===== config.mk =====
export PLATFORM = ihp-sg13g2
export DESIGN_NAME = muldiv_unit_flat
export DESIGN_NICKNAME = d
export VERILOG_FILES = /design/src/rtl/muldiv_unit_if.sv /design/src/rtl/muldiv_unit.sv /design/src/flat_wrapper.sv
export SDC_FILE = /design/constraint.sdc
export NUM_CORES = 1
export LEC_CHECK = 0
export BUFFER_PORTS_ARGS = -buffer_cell sg13g2_buf_1
export CORE_MARGIN = 24
export CORE_UTILIZATION = 49
export DETAILED_ROUTE_END_ITERATION = 10
export PLACE_DENSITY_LB_ADDON = 0.08
export SLEW_MARGIN = 30
export SYNTH_ARGS = -nofsm -noshare
export SYNTH_HDL_FRONTEND = slang
export SYNTH_SLANG_ARGS = --single-unit

===== constraint.sdc =====
create_clock -name clk -period 3.08 [get_ports clk]
set_clock_uncertainty 0.05 [all_clocks]
set_input_delay 0.154 -clock clk [delete_from_list [all_inputs] [get_ports clk]]
set_output_delay 0.154 -clock clk [all_outputs]
set_load 0.01 [all_outputs]

===== src/rtl/muldiv_unit_if.sv =====
// ----------------------------------------------------------------------------
// muldiv_unit_if
//
// Purpose: groups the EX-stage <-> multiply/divide unit signals.
//
// Handshake: EX raises start with funct3/op_a/op_b valid in the same cycle.
// The unit accepts the operation only in its idle state when flush is low.
// The acceptance is visible through stall, which stays high from the accept
// cycle until the final calculation cycle. done is a one-cycle pulse marking
// the cycle in which result holds the new value. There is no ready signal.
// EX keeps its pipeline frozen while stall is high. It must not expect a
// start that coincides with done to be taken.
//
// Signals:
//   flush  - EX -> unit : abort any in-flight operation
//   start  - EX -> unit : M-extension op present, operands valid
//   funct3 - EX -> unit : operation select
//   op_a   - EX -> unit : rs1 operand
//   op_b   - EX -> unit : rs2 operand
//   stall  - unit -> EX : hold IF/ID/EX registers (combinational)
//   done   - unit -> EX : one-cycle result-valid pulse
//   result - unit -> EX : registered result, held until the next done
// ----------------------------------------------------------------------------
interface muldiv_unit_if;
    logic        flush;
    logic        start;
    logic [2:0]  funct3;
    logic [31:0] op_a;
    logic [31:0] op_b;
    logic        stall;
    logic        done;
    logic [31:0] result;

    modport master (
        output flush, start, funct3, op_a, op_b,
        input  stall, done, result
    );

    modport slave (
        input  flush, start, funct3, op_a, op_b,
        output stall, done, result
    );
endinterface


===== src/rtl/muldiv_unit.sv =====
// ----------------------------------------------------------------------------
// muldiv_unit
//
// Purpose: iterative RV32M multiply/divide unit. The multiplier is radix-2
// shift-add and the divider is radix-2 restoring. Each needs 32 steps, one
// per cycle. Both work on operand magnitudes and apply the sign at the end.
// Divide-by-zero and signed overflow finish in a single cycle.
//
// Ports:
//   clk       - clock, rising edge
//   rst       - synchronous active-high reset
//   bus       - muldiv_unit_if.slave (flush/start/funct3/op_a/op_b in,
//               stall/done/result out)
//   fsm_state - current FSM state (0 idle, 1 calc, 2 done) for observation
// ----------------------------------------------------------------------------
module muldiv_unit (
    input  logic         clk,
    input  logic         rst,
    muldiv_unit_if.slave bus,
    output logic [1:0]   fsm_state
);

    typedef enum logic [1:0] {
        S_IDLE = 2'd0,
        S_CALC = 2'd1,
        S_DONE = 2'd2
    } state_t;

    state_t      state;
    state_t      state_next;

    logic [5:0]  count;
    // Multiply: {partial product high, multiplier / product low}.
    // Divide:   {partial remainder, dividend / quotient}.
    logic [63:0] work;
    logic [31:0] operand_b;   // multiplicand or divisor magnitude
    logic [2:0]  op_sel;
    logic        neg_main;    // negate product or quotient at the end
    logic        neg_rem;     // negate remainder at the end
    logic [31:0] result_q;

    // ------------------------------------------------------------------
    // Issue-side decode
    // ------------------------------------------------------------------
    logic        accept;
    logic        is_div_in;
    logic        signed_a_in;
    logic        signed_b_in;
    logic        a_neg_in;
    logic        b_neg_in;
    logic [31:0] mag_a_in;
    logic [31:0] mag_b_in;
    logic        div_zero;
    logic        div_ovf;
    logic        fast_path;
    logic [31:0] fast_result;

    always_comb begin
        accept      = (state == S_IDLE) & bus.start & ~bus.flush;
        is_div_in   = bus.funct3[2];
        signed_a_in = 1'b0;
        signed_b_in = 1'b0;
        case (bus.funct3)
            3'b001:         begin signed_a_in = 1'b1; signed_b_in = 1'b1; end // MULH
            3'b010:         signed_a_in = 1'b1;                               // MULHSU
            3'b100, 3'b110: begin signed_a_in = 1'b1; signed_b_in = 1'b1; end // DIV, REM
            default:        ;
        endcase
        a_neg_in = signed_a_in & bus.op_a[31];
        b_neg_in = signed_b_in & bus.op_b[31];
        // The magnitude of 0x80000000 is still 0x80000000 when read as unsigned.
        mag_a_in = a_neg_in ? (~bus.op_a + 32'd1) : bus.op_a;
        mag_b_in = b_neg_in ? (~bus.op_b + 32'd1) : bus.op_b;

        div_zero = is_div_in & (bus.op_b == 32'd0);
        div_ovf  = is_div_in & ~bus.funct3[0] &
                   (bus.op_a == 32'h8000_0000) & (bus.op_b == 32'hFFFF_FFFF);
        fast_path = div_zero | div_ovf;

        if (div_zero)
            fast_result = bus.funct3[1] ? bus.op_a : 32'hFFFF_FFFF;
        else
            fast_result = bus.funct3[1] ? 32'd0 : 32'h8000_0000;
    end

    // ------------------------------------------------------------------
    // One radix-2 step
    // ------------------------------------------------------------------
    logic [32:0] mul_sum;
    logic [33:0] div_diff;
    logic        div_ge;
    logic [63:0] work_step;

    always_comb begin
        mul_sum  = {1'b0, work[63:32]} + (work[0] ? {1'b0, operand_b} : 33'd0);
        // The shifted partial remainder can reach 33 bits, so compare work[63:31].
        div_diff = {1'b0, work[63:31]} - {2'b00, operand_b};
        div_ge   = ~div_diff[33];
        if (op_sel[2])
            work_step = {(div_ge ? div_diff[31:0] : work[62:31]), work[30:0], div_ge};
        else
            work_step = {mul_sum, work[31:1]};
    end

    // ------------------------------------------------------------------
    // Final sign correction and result select from the last step
    // ------------------------------------------------------------------
    logic [63:0] prod_signed;
    logic [31:0] quot;
    logic [31:0] rem;
    logic [31:0] calc_result;

    always_comb begin
        prod_signed = neg_main ? (~work_step + 64'd1) : work_step;
        quot        = neg_main ? (~work_step[31:0] + 32'd1) : work_step[31:0];
        rem         = neg_rem  ? (~work_step[63:32] + 32'd1) : work_step[63:32];
        if (op_sel[2])
            calc_result = op_sel[1] ? rem : quot;
        else
            calc_result = (op_sel[1:0] == 2'b00) ? prod_signed[31:0] : prod_signed[63:32];
    end

    // ------------------------------------------------------------------
    // FSM
    // ------------------------------------------------------------------
    always_ff @(posedge clk) begin
        if (rst)
            state <= S_IDLE;
        else
            state <= state_next;
    end

    always_comb begin
        state_next = state;
        case (state)
            S_IDLE:  if (accept) state_next = fast_path ? S_DONE : S_CALC;
            S_CALC:  if (count == 6'd31) state_next = S_DONE;
            S_DONE:  state_next = S_IDLE;
            default: state_next = S_IDLE;
        endcase
        // Flush wins over start and over completion.
        if (bus.flush)
            state_next = S_IDLE;
    end

    // ------------------------------------------------------------------
    // Datapath
    // ------------------------------------------------------------------
    always_ff @(posedge clk) begin
        if (rst) begin
            count     <= 6'd0;
            work      <= 64'd0;
            operand_b <= 32'd0;
            op_sel    <= 3'd0;
            neg_main  <= 1'b0;
            neg_rem   <= 1'b0;
            result_q  <= 32'd0;
        end else if (bus.flush) begin
            count <= 6'd0;
        end else begin
            case (state)
                S_IDLE: begin
                    if (accept) begin
                        op_sel    <= bus.funct3;
                        count     <= 6'd0;
                        work      <= {32'd0, mag_a_in};
                        operand_b <= mag_b_in;
                        neg_main  <= a_neg_in ^ b_neg_in;
                        neg_rem   <= a_neg_in;
                        if (fast_path)
                            result_q <= fast_result;
                    end
                end
                S_CALC: begin
                    work  <= work_step;
                    count <= count + 6'd1;
                    if (count == 6'd31)
                        result_q <= calc_result;
                end
                default: count <= 6'd0;
            endcase
        end
    end

    // ------------------------------------------------------------------
    // Outputs
    // ------------------------------------------------------------------
    assign bus.stall  = ~rst & (accept | (state == S_CALC));
    assign bus.done   = ~rst & (state == S_DONE) & ~bus.flush;
    assign bus.result = result_q;
    assign fsm_state  = state;

endmodule


===== src/flat_wrapper.sv =====
// flat-port wrapper written by rule: the top's interface ports become plain ports
module muldiv_unit_flat 
  (clk, rst, fsm_state, bus_flush, bus_start, bus_funct3, bus_op_a, bus_op_b, bus_stall, bus_done, bus_result);
  muldiv_unit_if bus_i ();
  input  logic clk;
  input  logic rst;
  output logic [1:0] fsm_state;
  input wire logic [$bits(bus_i.flush)-1:0] bus_flush;
  input wire logic [$bits(bus_i.start)-1:0] bus_start;
  input wire logic [$bits(bus_i.funct3)-1:0] bus_funct3;
  input wire logic [$bits(bus_i.op_a)-1:0] bus_op_a;
  input wire logic [$bits(bus_i.op_b)-1:0] bus_op_b;
  output wire logic [$bits(bus_i.stall)-1:0] bus_stall;
  output wire logic [$bits(bus_i.done)-1:0] bus_done;
  output wire logic [$bits(bus_i.result)-1:0] bus_result;
  assign bus_i.flush = bus_flush;
  assign bus_i.start = bus_start;
  assign bus_i.funct3 = bus_funct3;
  assign bus_i.op_a = bus_op_a;
  assign bus_i.op_b = bus_op_b;
  assign bus_stall = bus_i.stall;
  assign bus_done = bus_i.done;
  assign bus_result = bus_i.result;
  muldiv_unit u_core (.clk(clk), .rst(rst), .bus(bus_i), .fsm_state(fsm_state));
endmodule

==> reports/results.txt <==
The tools report the launching element type of the critical path as a flip-flop. nor2_1 is the most common cell in the netlist. Relative max-transition margin: 63.3%. The TritonCTS buffer count is 49.

The run gives 2162 as the number of DRC markers in iteration 0. STA classifies the critical path endpoint as a flip-flop. The worst hold path passes through 3 cells.

The CTS clock-pin slew for the worst setup and hold paths is 40 ps, and the xor/xnor cell area share of the yosys netlist is 9.52%. Number of max-fanout violations in the final report: 1. The type of the tightest min-delay check is in2reg. The number of I/O port buffers was 106.

After synthesis, the largest family of logic cells by area is simple AND/OR/NAND/NOR gates. Counting instances in the post-synthesis netlist gives the leading cell types as 378 x nor2_1, 244 x buf_1, 235 x a21oi_1. TritonCTS built the clock tree. Relative to the synthesized area, the layout overhead comes to 24.3%. In the post-synthesis netlist, the biggest area contributors are dfrbpq_1 20%, nor2_1 8.1%, xnor2_1 7.2%. The fraction of synthesized cell area taken by the top area cell type is 20.4%. The I/O pin total came out at 107. Gate family responsible for the most delay along the worst path: compound AO/OA/AOI/OAI gates.

Data on the critical path arrives at its endpoint at 3590 ps. The total track usage came out at 13.9%. Terminus of the critical flop-to-flop path: u_core.bus.result[30]. Total count of max-transition violations in the final report: 0. The design received a total of 0 well taps at floorplan.

Dividing total power by cell area gives a power density of 164 nW/um^2. The tools report the startpoint of the tightest hold check path as bus_funct3[0]. The cell count after placement is 3570. The number of endpoints failing setup at the final stage was 34; the period utilization was 110%.

The final reports fail on max-fanout violations, negative setup slack. The delay contributed by the slowest stage of the critical path works out to 370 ps. Once the floorplan was initialized, standard cells occupied 50.2% of the core. The root buffer cell chosen for the clock tree is buf_8. The tools report the core box area as 67500 um^2. After Yosys synthesis, and, or, nand and nor cells account for 34.1% of the synthesized area. Measured against the total synthesized area, the mux share comes to 2.79%. Destination of the worst hold path: u_core.op_sel[0].

The total overflow left after global routing is 0. The cell area after synthesis came out at 33800 um^2. After the last flow step, the layout net total stands at 3811.

The die is 311 um tall. Entering global routing, the biggest net connects 17 pins. The number of synthesis warnings is 1. Counting along the longest clock path gives a buffer depth of 3. The largest area contributor in the synthesized netlist was dfrbpq_1.

In this run the critical register-to-register path is launched from u_core.work[37]. After synthesis the netlist holds a flip-flop and latch count of 141. Across the run, the number of max-cap violations was 0. Once detail routing completed, the nets flagged for antenna violations numbered 0. Data on the critical path is required at its endpoint by 3300 ps. The critical path contains buffers and inverters numbering 6 combined.

The fraction of layout cells with a size suffix above 1 was 9.52%; the post-synthesis instance total was 2905. The count of final hold-check violations is 0, and the final cell count without fillers is 3751. Traced cell by cell, the critical path runs through buf_4 > buf_2 > xnor2_1 > nand3_1 > a221oi_1 > a221oi_1 > buf_8 > buf_8 > o21ai_1 > a221oi_1 > buf_2 > a221oi_1 > or4_1 > and4_1 > a221oi_1 > nand4_1 > buf_2 > or2_1 > mux2_1 > a221oi_1 > a21oi_1. The amount of wire on Metal4 after detailed routing is 8110 um. The number of distinct library cells after synthesis was 40. The antenna diode count was 0; the wire length per cell was 28.3 um.

The floorplan step defined a die boundary enclosing 96600 um^2. The first detailed-routing pass took 5 iterations. In the detailed route, the total length drawn on Metal3 is 47700 um. CTS saw 141 sinks.

For the via count, the log shows 24010. The leakage power of the design is 1770 nW, and the detail-routed via count per cell is 6.40. The run finished, with violations left. The first global-routing pass estimated 159000 um of wire. The number of antenna violations at the first check in global routing was 0. Measured along the x axis, the die boundary spans 311 um.

For the worst flop-to-flop path, the logic depth is 21. At the end of routability-driven placement, the weighted congestion stood at 0.547. Most frequent cell on the critical path: a221oi_1. The most common flop cell mapped by yosys is dfrbpq_1. For this design, the slowest cell found on the critical path is a221oi_1. Final hold analysis gives a worst-case slack of 33.1 ps. The minimum clock period after layout was 3380 ps.

Sequential cells were found to cover 20.4% of the synthesized design area. The maximum level of the CTS H-tree is 5, and the standard-cell row count is 68. The filler cells instantiated in the layout total 3935.

Each instance of the synthesized netlist takes up on average 11.7 um^2. Critical path class: reg2reg. The post-route DRC violation count is 0, and the final core area utilization is 62.3%. The worst-case IR drop observed on VDD is 6.66 mV.

Based on the critical path, the design can be clocked at up to 296 MHz. Of all nets on the critical path, the largest fanout is 7. The later pin in the worst-skew pair is clocked with a latency of 390 ps. The tools report the setup slack on the worst flop-to-flop path as -300 ps.

Setup repair after global routing could not meet its margin everywhere. For the pin with the worst max-slew slack, the measured transition is 919 ps. The wire length on Metal2 was 50300 um. The number of global-route vias before repair came out at 22581. The tools report the total wire length as 106000 um. The run gives -299 ps as the worst setup margin. Summing the areas of all compound-gate instances in the mapped netlist gives 20.4% of the synthesized area. The tools report the post-DP HPWL as 86600 um.
==> worst min-delay path: cells and delay by family <==
family / cells / cell delay, ps
AO/OA/AOI/OAI: 1 / 50
buffers and inverters: 1 / 160
AND/OR/NAND/NOR: 1 / 70
==> cells in the final DEF, fill, tap and decap left out, types with 118 or more instances in the layout <==
cell      count
tiehi       141
xnor2_1     169
buf_2       118
nor3_1      125
o21ai_1     229
buf_1       853
nand2_1     225
nor2_1      371
a21oi_1     209
dfrbpq_1    121
==> worst max path at each step <==
stage               slack [ps]  cells past startpoint                    end                  from
floorplan                  -40                     26  u_core.bus.result[31]           bus_op_b[1]
global placement          -610                     23  u_core.bus.result[27]  u_core.operand_b[26]
detailed placement        -660                     23  u_core.bus.result[27]  u_core.operand_b[26]
CTS                       -170                     24  u_core.bus.result[27]       u_core.work[57]
global route              -450                     25  u_core.bus.result[27]       u_core.work[56]
finish                    -300                     21  u_core.bus.result[30]       u_core.work[37]
==> kinds of logic (layout without fill, tap and decap cells) <==
family / Yosys count / count (layout)
other: 1 / 141
XOR/XNOR: 222 / 222
AO/OA/AOI/OAI: 676 / 676
buffers and inverters: 506 / 1212
flip-flops: 141 / 141
multiplexers: 52 / 52
AND/OR/NAND/NOR: 1307 / 1307
==> flip-flops by register name, indices dropped and copies added (netlist names) <==
signal,count
u_core.neg_rem,1
u_core.operand_b,32
u_core.op_sel,3
u_core.fsm_state,2
u_core.count,6
u_core.work,64
u_core.neg_main,1
u_core.bus.result,32
==> stage by stage <==
step | setup slack, ps | setup TNS, ps | total power, mW | instance area [um^2]
5_1_grt | -454 | -11260 | 7.17 | 42100
4_1_cts | -174 | -1700 | 6.78 | 41300
3_3_place_gp | -608 | -9410 | 4.29 | 38400
3_5_place_dp | -659 | -11660 | 4.32 | 38400
6_report | -299 | -5280 | 6.90 | 42100
2_1_floorplan | -41.4 | -424 | 3.73 | 34900
==> report_power, final <==
part           switching, mW  internal, mW
sequential            0.0500          2.58
clock                  0.782          1.56
combinational           1.13         0.799
total                   1.96          4.93
==> cell type report <==
| cell class | count | area [um^2] | share of cell area (%) |
|---|---|---|---|
| Clock buffer | 49 | 1500 | 3.58 |
| Inverter | 103 | 568 | 1.35 |
| Tie cell | 141 | 1020 | 2.43 |
| Sequential cell | 141 | 6940 | 16.5 |
| Multi-Input combinational cell | 2257 | 23100 | 55.0 |
| Timing Repair Buffer | 1047 | 8810 | 20.9 |
| Clock inverter | 13 | 70.8 | 0.168 |
==> what timing repair did <==
action	4_1_cts	5_1_grt
endpoints found under the setup margin	36	37
hold endpoints to repair	14	0
hold buffers	14	0
pin swaps	95	109
setup buffers	70	43
resized for setup	109	101
==> routing by layer <==
layer   GRT usage, %  up-vias  share of wire, %
Metal5             0        -              0.20
Metal1             -    11555                 -
Metal4         0.436       29               7.6
Metal2          33.7    11142                47
Metal3          22.5     1284                45
(Power assumes the default switching activity.)
